[src/rtl/vme_irq_handler_if.sv]
// Signal bundle between the VME interrupt handler, the VME backplane and the
// CPU interrupt/acknowledge logic.
interface vme_irq_handler_if;
    logic [6:0] vme_irq;
    logic [6:0] irq_mask;
    logic [2:0] vme_ipl;
    logic       iack_req;
    logic [2:0] iack_level;
    logic       vme_iack;
    logic [2:0] vme_iack_addr;
    logic       vme_ds;
    logic       vme_dtack;
    logic       vme_berr;
    logic [7:0] vme_vector;
    logic [7:0] iack_vector;
    logic       iack_done;
    logic       iack_error;

    modport master (
        input  vme_irq, irq_mask, iack_req, iack_level, vme_dtack, vme_berr, vme_vector,
        output vme_ipl, vme_iack, vme_iack_addr, vme_ds, iack_vector, iack_done, iack_error
    );

    modport slave (
        output vme_irq, irq_mask, iack_req, iack_level, vme_dtack, vme_berr, vme_vector,
        input  vme_ipl, vme_iack, vme_iack_addr, vme_ds, iack_vector, iack_done, iack_error
    );
endinterface

[src/rtl/vme_irq_handler.sv]
// VME interrupt handler: synchronizes/masks IRQ1*..IRQ7*, presents the encoded
// level to the CPU and runs the VME interrupt-acknowledge cycle.
module vme_irq_handler #(
    parameter logic [7:0] TIMEOUT_CYCLES  = 8'd255,
    parameter logic [7:0] SPURIOUS_VECTOR = 8'h18
) (
    input  logic               clock,
    input  logic               reset,
    vme_irq_handler_if.master  bus
);

    typedef enum logic [2:0] {
        IDLE    = 3'd0,
        START   = 3'd1,
        STROBE  = 3'd2,
        WAIT    = 3'd3,
        DONE    = 3'd4,
        RELEASE = 3'd5
    } state_t;

    state_t     state_q, state_d;
    logic [6:0] irq_meta_q, irq_sync_q;
    logic       req_meta_q, req_sync_q;
    logic       dtack_meta_q, dtack_sync_q;
    logic       berr_meta_q, berr_sync_q;
    logic [7:0] cnt_q, cnt_d;
    logic [2:0] ipl_q;
    logic [2:0] addr_q, addr_d;
    logic       iack_q, iack_d;
    logic       ds_q, ds_d;
    logic [7:0] vec_q, vec_d;
    logic       done_q, done_d;
    logic       err_q, err_d;
    logic [6:0] pending_s;

    function automatic logic [2:0] encode_level(input logic [6:0] p);
        logic [2:0] lvl;
        lvl = 3'd0;
        for (int i = 0; i < 7; i++) begin
            if (p[i]) begin
                lvl = 3'(i + 1);
            end else begin
                lvl = lvl;
            end
        end
        return lvl;
    endfunction

    assign pending_s = ~irq_sync_q & bus.irq_mask;

    // Two-flop synchronizers for every asynchronous VME/CPU input.
    always_ff @(posedge clock) begin
        if (!reset) begin
            irq_meta_q   <= 7'h7F;
            irq_sync_q   <= 7'h7F;
            req_meta_q   <= 1'b1;
            req_sync_q   <= 1'b1;
            dtack_meta_q <= 1'b1;
            dtack_sync_q <= 1'b1;
            berr_meta_q  <= 1'b1;
            berr_sync_q  <= 1'b1;
        end else begin
            irq_meta_q   <= bus.vme_irq;
            irq_sync_q   <= irq_meta_q;
            req_meta_q   <= bus.iack_req;
            req_sync_q   <= req_meta_q;
            dtack_meta_q <= bus.vme_dtack;
            dtack_sync_q <= dtack_meta_q;
            berr_meta_q  <= bus.vme_berr;
            berr_sync_q  <= berr_meta_q;
        end
    end

    // State and registered outputs; the IPL only follows the IRQs while idle.
    always_ff @(posedge clock) begin
        if (!reset) begin
            state_q <= IDLE;
            cnt_q   <= 8'd0;
            ipl_q   <= 3'b111;
            addr_q  <= 3'b000;
            iack_q  <= 1'b1;
            ds_q    <= 1'b1;
            vec_q   <= 8'h00;
            done_q  <= 1'b1;
            err_q   <= 1'b1;
        end else begin
            state_q <= state_d;
            cnt_q   <= cnt_d;
            ipl_q   <= (state_q == IDLE) ? ~encode_level(pending_s) : ipl_q;
            addr_q  <= addr_d;
            iack_q  <= iack_d;
            ds_q    <= ds_d;
            vec_q   <= vec_d;
            done_q  <= done_d;
            err_q   <= err_d;
        end
    end

    // Next state; outputs are computed for the state being entered so they
    // change on the same edge as the state register.
    always_comb begin
        state_d = state_q;
        cnt_d   = cnt_q;
        addr_d  = addr_q;
        iack_d  = iack_q;
        ds_d    = ds_q;
        vec_d   = vec_q;
        done_d  = done_q;
        err_d   = err_q;
        case (state_q)
            IDLE: begin
                if (!req_sync_q) begin
                    state_d = START;
                    addr_d  = bus.iack_level;
                    cnt_d   = 8'd0;
                    iack_d  = 1'b0;
                    ds_d    = 1'b1;
                end else begin
                    state_d = IDLE;
                end
            end
            START: begin
                if (req_sync_q) begin
                    state_d = RELEASE;
                    iack_d  = 1'b1;
                    ds_d    = 1'b1;
                    done_d  = 1'b1;
                    err_d   = 1'b1;
                end else if (addr_q == 3'd0) begin
                    // Level 0 is not a valid IACK level: fail without strobing DS0*.
                    state_d = DONE;
                    vec_d   = SPURIOUS_VECTOR;
                    err_d   = 1'b0;
                end else begin
                    state_d = STROBE;
                    ds_d    = 1'b0;
                end
            end
            STROBE: begin
                if (req_sync_q) begin
                    state_d = RELEASE;
                    iack_d  = 1'b1;
                    ds_d    = 1'b1;
                    done_d  = 1'b1;
                    err_d   = 1'b1;
                end else begin
                    state_d = WAIT;
                end
            end
            WAIT: begin
                if (req_sync_q) begin
                    state_d = RELEASE;
                    iack_d  = 1'b1;
                    ds_d    = 1'b1;
                    done_d  = 1'b1;
                    err_d   = 1'b1;
                end else if (!berr_sync_q || (dtack_sync_q && (cnt_q == TIMEOUT_CYCLES))) begin
                    state_d = DONE;
                    vec_d   = SPURIOUS_VECTOR;
                    err_d   = 1'b0;
                end else if (!dtack_sync_q) begin
                    state_d = DONE;
                    vec_d   = bus.vme_vector;
                    done_d  = 1'b0;
                end else begin
                    cnt_d   = cnt_q + 8'd1;
                end
            end
            DONE: begin
                if (req_sync_q) begin
                    state_d = RELEASE;
                    iack_d  = 1'b1;
                    ds_d    = 1'b1;
                    done_d  = 1'b1;
                    err_d   = 1'b1;
                end else begin
                    state_d = DONE;
                end
            end
            RELEASE: begin
                if (dtack_sync_q && berr_sync_q) begin
                    state_d = IDLE;
                end else begin
                    state_d = RELEASE;
                end
            end
            default: begin
                state_d = IDLE;
                iack_d  = 1'b1;
                ds_d    = 1'b1;
                done_d  = 1'b1;
                err_d   = 1'b1;
            end
        endcase
    end

    assign bus.vme_ipl       = ipl_q;
    assign bus.vme_iack      = iack_q;
    assign bus.vme_iack_addr = addr_q;
    assign bus.vme_ds        = ds_q;
    assign bus.iack_vector   = vec_q;
    assign bus.iack_done     = done_q;
    assign bus.iack_error    = err_q;

endmodule
[src/flat_wrapper.sv]
// flat-port wrapper written by rule: the top's interface ports become plain ports
module vme_irq_handler_flat 
#(
    parameter logic [7:0] TIMEOUT_CYCLES  = 8'd255,
    parameter logic [7:0] SPURIOUS_VECTOR = 8'h18
)
  (clock, reset, bus_vme_irq, bus_irq_mask, bus_iack_req, bus_iack_level, bus_vme_dtack, bus_vme_berr, bus_vme_vector, bus_vme_ipl, bus_vme_iack, bus_vme_iack_addr, bus_vme_ds, bus_iack_vector, bus_iack_done, bus_iack_error);
  vme_irq_handler_if bus_i ();
  input  logic clock;
  input  logic reset;
  input wire logic [$bits(bus_i.vme_irq)-1:0] bus_vme_irq;
  input wire logic [$bits(bus_i.irq_mask)-1:0] bus_irq_mask;
  input wire logic [$bits(bus_i.iack_req)-1:0] bus_iack_req;
  input wire logic [$bits(bus_i.iack_level)-1:0] bus_iack_level;
  input wire logic [$bits(bus_i.vme_dtack)-1:0] bus_vme_dtack;
  input wire logic [$bits(bus_i.vme_berr)-1:0] bus_vme_berr;
  input wire logic [$bits(bus_i.vme_vector)-1:0] bus_vme_vector;
  output wire logic [$bits(bus_i.vme_ipl)-1:0] bus_vme_ipl;
  output wire logic [$bits(bus_i.vme_iack)-1:0] bus_vme_iack;
  output wire logic [$bits(bus_i.vme_iack_addr)-1:0] bus_vme_iack_addr;
  output wire logic [$bits(bus_i.vme_ds)-1:0] bus_vme_ds;
  output wire logic [$bits(bus_i.iack_vector)-1:0] bus_iack_vector;
  output wire logic [$bits(bus_i.iack_done)-1:0] bus_iack_done;
  output wire logic [$bits(bus_i.iack_error)-1:0] bus_iack_error;
  assign bus_i.vme_irq = bus_vme_irq;
  assign bus_i.irq_mask = bus_irq_mask;
  assign bus_i.iack_req = bus_iack_req;
  assign bus_i.iack_level = bus_iack_level;
  assign bus_i.vme_dtack = bus_vme_dtack;
  assign bus_i.vme_berr = bus_vme_berr;
  assign bus_i.vme_vector = bus_vme_vector;
  assign bus_vme_ipl = bus_i.vme_ipl;
  assign bus_vme_iack = bus_i.vme_iack;
  assign bus_vme_iack_addr = bus_i.vme_iack_addr;
  assign bus_vme_ds = bus_i.vme_ds;
  assign bus_iack_vector = bus_i.iack_vector;
  assign bus_iack_done = bus_i.iack_done;
  assign bus_iack_error = bus_i.iack_error;
  vme_irq_handler #(.TIMEOUT_CYCLES(TIMEOUT_CYCLES), .SPURIOUS_VECTOR(SPURIOUS_VECTOR)) u_core (.clock(clock), .reset(reset), .bus(bus_i));
endmodule
[config.mk]
export PLATFORM = asap7
export DESIGN_NAME = vme_irq_handler_flat
export DESIGN_NICKNAME = d
export VERILOG_FILES = /design/src/rtl/vme_irq_handler_if.sv /design/src/rtl/vme_irq_handler.sv /design/src/flat_wrapper.sv
export SDC_FILE = /design/constraint.sdc
export NUM_CORES = 1
export LEC_CHECK = 0
export ABC_AREA = 1
export BUFFER_PORTS_ARGS = -buffer_cell BUFx2_ASAP7_75t_R
export CORE_ASPECT_RATIO = 0.9
export CORE_MARGIN = 0.5
export CORE_UTILIZATION = 30
export CORNER = TC
export DETAILED_ROUTE_END_ITERATION = 10
export PLACE_DENSITY = 0.59
export SYNTH_ARGS = -nofsm -noshare
export SYNTH_HDL_FRONTEND = slang
export SYNTH_SLANG_ARGS = --single-unit
[constraint.sdc]
# times in ps, capacitances in fF
create_clock -name clock -period 310 [get_ports clock]
set_clock_uncertainty 5 [all_clocks]
set_input_delay 31 -clock clock [delete_from_list [all_inputs] [get_ports clock]]
set_output_delay 31 -clock clock [all_outputs]
set_load 10 [all_outputs]
==> results of run 1 <==
-- what timing repair did --
item	in CTS	in global routing
endpoints found under the hold margin	14	0
hold buffers	14	0
setup buffers	0	0
-- state kept, by name, indices dropped and copies added (netlist names) --
signal,flops
u_core.req_meta_q,1
u_core.bus.vme_iack_addr,3
u_core.bus.iack_vector,8
u_core.state_q,3
u_core.irq_meta_q,7
u_core.bus.vme_ds,1
u_core.bus.vme_iack,1
u_core.bus.iack_error,1
u_core.req_sync_q,1
u_core.dtack_sync_q,1
u_core.berr_meta_q,1
u_core.bus.iack_done,1
u_core.cnt_q,8
u_core.bus.vme_ipl,3
u_core.irq_sync_q,7
u_core.berr_sync_q,1
u_core.dtack_meta_q,1
-- power breakdown --
part	total (µW)	internal, µW	switching, µW
clock	97.6	39.8	57.8
combinational	106	39.5	66.2
sequential	209	201	7.34
-- placed cells by master, fill, tap and decap left out, drive strengths merged, types with 3 or more instances in the layout --
cell,synthesis,layout
AND2,14,14
AND3,7,7
AO21,16,16
AOI21,25,25
AOI211,3,3
BUF,8,77
DFFHQN,49,49
INV,45,46
NAND2,49,49
NOR2,17,17
OA21,6,6
OAI21,17,17
OR2,10,10
OR3,4,4
-- layer usage --
| layer | vias up | wire, µm | track usage, % |
|---|---|---|---|
| M5 | 0 | 15 | 1.14 |
| M7 | - | 0 | 0 |
| M3 | 113 | 276 | 10.7 |
| M2 | 1211 | 251 | 12.5 |
| M1 | 1016 | - | - |
| M6 | 0 | 0 | 0 |
| M4 | 29 | 39 | 2.09 |
-- through the flow --
step | instances | setup slack [ps] | hold slack [ps] | cell area, µm²
3_3_place_gp | 401 | 31.9 | 40.9 | 40.8
5_1_grt | 423 | 12.8 | 0.946 | 42.5
3_5_place_dp | 401 | 26.9 | 40.9 | 40.8
2_1_floorplan | 279 | 13.3 | 33.3 | 35.1
6_report | 423 | 25.2 | 4.66 | 42.5
4_1_cts | 423 | 26.1 | 3.64 | 42.5
-- worst min path at each step --
stage	end	slack, ps	depth (start not counted)
after floorplan	u_core.state_q[2]	33	2
after detailed placement	u_core.irq_sync_q[0]	41	1
after global routing	u_core.bus.vme_iack_addr[2]	0.9	3
after global placement	u_core.irq_sync_q[2]	41	1
after CTS	u_core.bus.vme_iack_addr[2]	4	3
final	u_core.bus.vme_iack_addr[2]	5	3
-- cells by family after synthesis --
logic type | share of synthesized area [%]
and+or+nand+nor | 27.5
DFF | 40.8
xor gates and xnor gates | 0.458
buffers and inverters | 7.86
AOI/OAI and AO/OA | 23.4
-- area by class of cell --
type	instances	area share [%]
repair buffers	70	12.3
clock inverters	1	0.171
flip-flops and latches	49	33.6
clock buffers	7	1.64
well taps	74	5.07
multi-input cells	177	42.3
inverters	45	4.90
-- critical path: stages, from the launching register on --
cell and delay [ps]:
DFFHQNx1 70, INVx2 21, NAND2x2 22, NOR2x2 31, NAND2x1 27, OAI21x1 23
NAND2x2 33, INVx4 20, AOI21x1 16, NOR2x1 11
==> impl_metrics.toml, run 1 <==
[outcome]
status = "complete, no violations"

[finish]
syn2layout_area_growth_pct = 21.4
multi_input_area_um2 = 18.0
drive_above_1_share_pct = 35.2
insertedDiodeCount = 0
seqCellArea_um2 = 14.3
fin_nets = 378
final_util_pct = 37.6
num-fill-cells = 559

[sta]
drv_slew = 0
finalCritPeriodShare_pct = 91.9
slew_headroom_pct = 72.0
fin_setup_tns_ps = 0
rsz0062_at_grt = "false"
fin_crit_ps = 285
setup_violations = 0
worstMarginPinSlew_ps = 89.5
final_hold_viol_count = 0
fmax_mhz = 3510

[setup_path]
cp_max_fo = 9
required_ps = 359
reg2reg_setup_slack_ps = 25
cp-end-kind = "flip-flop"
cp-endpoint = "u_core.cnt_q[6]"
r2r_end = "u_core.cnt_q[6]"
crit_start = "u_core.state_q[0]"
crit_arrival_ps = 334
startpoint_type = "flip-flop"
reg2reg_depth = 9
reg2reg_from = "u_core.state_q[0]"
worstSetupPathType = "flip-flop to flip-flop"

[detailed_routing]
num_vias = 2369
drtIter0Drc = 12
wl_um = 583
dr.pass1.iters = 3
route.detailed.drc = 0
viasPerCell = 5.60
ant_nets = 0
wl_per_cell_um = 1.38

[clocking]
cts_tree = "built"
cts.htree.levels = 2
cts_resized = 0
clk_pin_slew_ps = 26
numCtsBuffers = 5
clk_latency_ps = 57
cts_buffer_depth = 2
cts_sinks = 49
root_buffer = "BUFx4"

[synth]
ys_top_cells_by_count = "49 x DFFHQNx1, 46 x NAND2x1, 41 x INVx1"
synth_top_area_share_pct = 40.8
ys_ff_latch = 49
async_flop_share_pct = 0
synth_most_common_cell = "DFFHQNx1"
synth.distinct_cells = 28
syn_inst = 279
synth.area.top_cells = "DFFHQNx1 41%, NAND2x1 11%, AOI21x1 8.3%, OAI21x1 5.7%, INVx1 5.1%"
synth_warnings = 1
syn-num-nets = 309
synth-main-ff-cell = "DFFHQNx1"
syn_avg_cell_area_um2 = 0.126
syn_area_um2 = 35.1
ys_seq_area_share_pct = 40.8
synth_largest_area_cell = "DFFHQNx1"

[global_routing]
grt_usage_pct = 5.40
grt-ovfl-total = 0
grt_max_degree = 16
first_global_vias = 2182
grt_pass1_wl_um = 951

[job]
max-cap-violations = 0

[worst_hold_path]
min_path_type = "input pin to flip-flop"
min_from = "bus_iack_level[2]"

[placement]
io_buffer_count = 47
gp_congestion = 0.525
dp.final_hpwl_um = 461

[floorplanning]
io_pins = 48
coreArea_um2 = 113
dieArea_um2 = 139
start_util_pct = 30.9
die_y_um = 11.3
rows = 37
die_x_um = 12.4

[power_and_ir_drop]
power.density_nw_per_um2 = 9690
p_total_uw = 412
p_leak_uw = 0.0373
vdd_drop_max_v = 0.00286
Note: power is estimated with default switching activity, not from simulation.
==> run 2, diff against run 1 <==
--- a/config.mk
+++ b/config.mk
@@ -13,6 +13,7 @@
 export CORNER = TC
 export DETAILED_ROUTE_END_ITERATION = 10
 export PLACE_DENSITY = 0.59
+export SLEW_MARGIN = 10
 export SYNTH_ARGS = -nofsm -noshare
 export SYNTH_HDL_FRONTEND = slang
 export SYNTH_SLANG_ARGS = --single-unit
==> constraint.sdc (replaced) <==
# times in ps, capacitances in fF
create_clock -name clock -period 310 [get_ports clock]
set_clock_uncertainty 5 [all_clocks]
set_input_delay 0 -clock clock [delete_from_list [all_inputs] [get_ports clock]]
set_output_delay 0 -clock clock [all_outputs]
set_load 10 [all_outputs]
==> run 2 against run 1 <==
Sequential share of layout area down 3.1 points; critical path depth down 1; register-to-register slack got worse by 6 ps; setup slack got worse by 6.0 ps; clock power grew 45%; combinational power rose by 13%; cell count rose by 13%; count of clock-buffer cells in the layout did not move; largest power group unchanged.
==> impl_metrics.toml, run 2 (synthesis results as in run 1) <==
[setup_path]
cp_top_family = "simple AND/OR/NAND/NOR gates"
r2r_end = "u_core.cnt_q[5]"
startpoint_type = "flip-flop"
cp-endpoint = "u_core.cnt_q[5]"
slowest_delay_ps = 69
cp_slowest_cell = "DFFHQNx1"
worstSetupPathType = "flip-flop to flip-flop"
cp_max_fo = 7
crit_top_cell = "NAND2x1"
reg2reg_from = "u_core.cnt_q[2]"
crit_chain = "NOR2x1 -> NAND3x2 -> OAI21x1 -> NAND2x1 -> NAND2x2 -> INVx4 -> NAND2x1 -> AOI21x1"
cp_num_cells = 8
critPathBufInv = 1
reg2reg_depth = 8
required_ps = 353
reg2reg_setup_slack_ps = 19
crit_arrival_ps = 334
crit_start = "u_core.cnt_q[2]"
cp-end-kind = "flip-flop"

[power_and_ir_drop]
combPwrFrac_pct = 25.4
p_leak_uw = 0.0424
power.density_nw_per_um2 = 10000
vdd_drop_max_v = 0.00274
p_sw_uw = 142
seqPwrFrac_pct = 44.4
p_int_uw = 329
p_sw_share_pct = 30.2
clkPwrFrac_pct = 30.2

[global_routing]
grt_usage_pct = 6.01
grt-ovfl-total = 0
grt_max_degree = 20
grt_pass1_wl_um = 1090
first_global_vias = 2510

[sta]
rsz0062_at_grt = "false"
finalCritPeriodShare_pct = 93.8
worstMarginPinSlew_ps = 156
fmax_mhz = 3440
setup_violations = 0
drv_slew = 0
fin_setup_tns_ps = 0
final_hold_viol_count = 0
slew_headroom_pct = 51.3
fin_crit_ps = 291

[finish]
syn2layout_area_growth_pct = 33.8
final_cell_mix = "114 x BUFx2, 49 x DFFHQNx1, 46 x NAND2x1"
drive_above_1_share_pct = 43.8
fin_nets = 431
insertedDiodeCount = 0
stdcell_area_um2 = 46.9
final_common_cell = "BUFx2"

[detailed_routing]
ant_nets = 0
dr_wl_m3_um = 324
wl_per_cell_um = 1.34
drtIter0Drc = 45
viasPerCell = 5.49
num_vias = 2614
drt-m2-wl_um = 260
dr.pass1.iters = 3
route.detailed.drc = 0
route.m4.wl_um = 44
wl_um = 640

[clocking]
clk_pin_slew_ps = 29
root_buffer = "BUFx4"
clk_latency_ps = 58
cts_sinks = 49
numCtsBuffers = 5
cts_tree = "built"
cts.htree.levels = 2
cts_buffer_depth = 2
cts_setup_buffers = 0

[floorplanning]
start_util_pct = 30.9
rows = 37
io_pins = 48
die_x_um = 12.4
dieArea_um2 = 139
coreArea_um2 = 113
die_y_um = 11.3

[job]
max-cap-violations = 0

[outcome]
status = "complete, no violations"

[placement]
io_buffer_count = 47
placed_area_um2 = 40.8
gp_congestion = 0.525
dp.final_hpwl_um = 464

[worst_hold_path]
min_path_type = "input pin to flip-flop"
[run 2: cell types whose count changed in the layout (fill, tap and decap cells not counted), sizes merged]
cell,delta
BUF,+53
[run 2: metal layers]
layer / part of all wire, % / vias to the layer above / track usage [%]
M1: - / 1122 / -
M2: 41 / 1360 / 14.1
M3: 51 / 103 / 12.4
M4: 6.9 / 29 / 1.89
M5: 1.6 / 0 / 0.832
M6: 0 / 0 / 0
M7: 0 / - / 0
[run 2: worst min path at each step]
stage               slack (ps)               from                           to  cells after the start
floorplan                    2              reset            u_core.state_q[2]                      2
global placement            21  bus_iack_level[2]  u_core.bus.vme_iack_addr[2]                      2
detailed placement          22  bus_iack_level[2]  u_core.bus.vme_iack_addr[2]                      2
CTS                          3  bus_iack_level[2]  u_core.bus.vme_iack_addr[2]                      5
global route                 4  bus_vme_vector[4]    u_core.bus.iack_vector[4]                      5
finish                       4  bus_vme_vector[4]    u_core.bus.iack_vector[4]                      5
[run 2: worst register-to-register path, delay by kind of cell, from the launching register on]
kind                   cells  stage delay (ps)
AO/OA/AOI/OAI              2               44
buffers and inverters      1               23
flip-flops                 1               69
AND/OR/NAND/NOR            5              139
[run 2: layout make-up]
class | count | area, µm²
Clock buffer | 7 | 1.15
Clock inverter | 1 | 0.117
Fill cell | 571 | 66.4
Inverter | 45 | 2.08
Multi-Input combinational cell | 177 | 18.0
Sequential cell | 49 | 14.3
Tap cell | 74 | 2.16
Timing Repair Buffer | 123 | 9.10
[run 2: power by group through the flow]
stage	Combinational, µW	Clock (µW)	Sequential [µW]
floorplan	84.0	0	216
global placement	103	0	217
detailed placement	104	0	217
CTS	120	144	209
global route	126	149	210
finish	120	142	209
[run 2: repair_timing]
action                                 CTS  global route
gates resized for setup                  0             0
hold buffers                            67             0
endpoints found under the hold margin   35             0
[run 2: stage by stage]
stage | util, % | hold WS, ps | power [µW] | std cells | worst slack (ps)
after detailed placement | 36.0 | 21.7 | 321 | 401 | 17.4
after global placement | 36.0 | 21.4 | 320 | 401 | 23.6
after CTS | 41.4 | 3.26 | 473 | 476 | 19.5
after floorplan | - | 2.33 | 300 | 279 | 13.3
after global routing | 41.4 | 4.24 | 484 | 476 | 5.83
final | 41.4 | 3.62 | 471 | 476 | 19.3
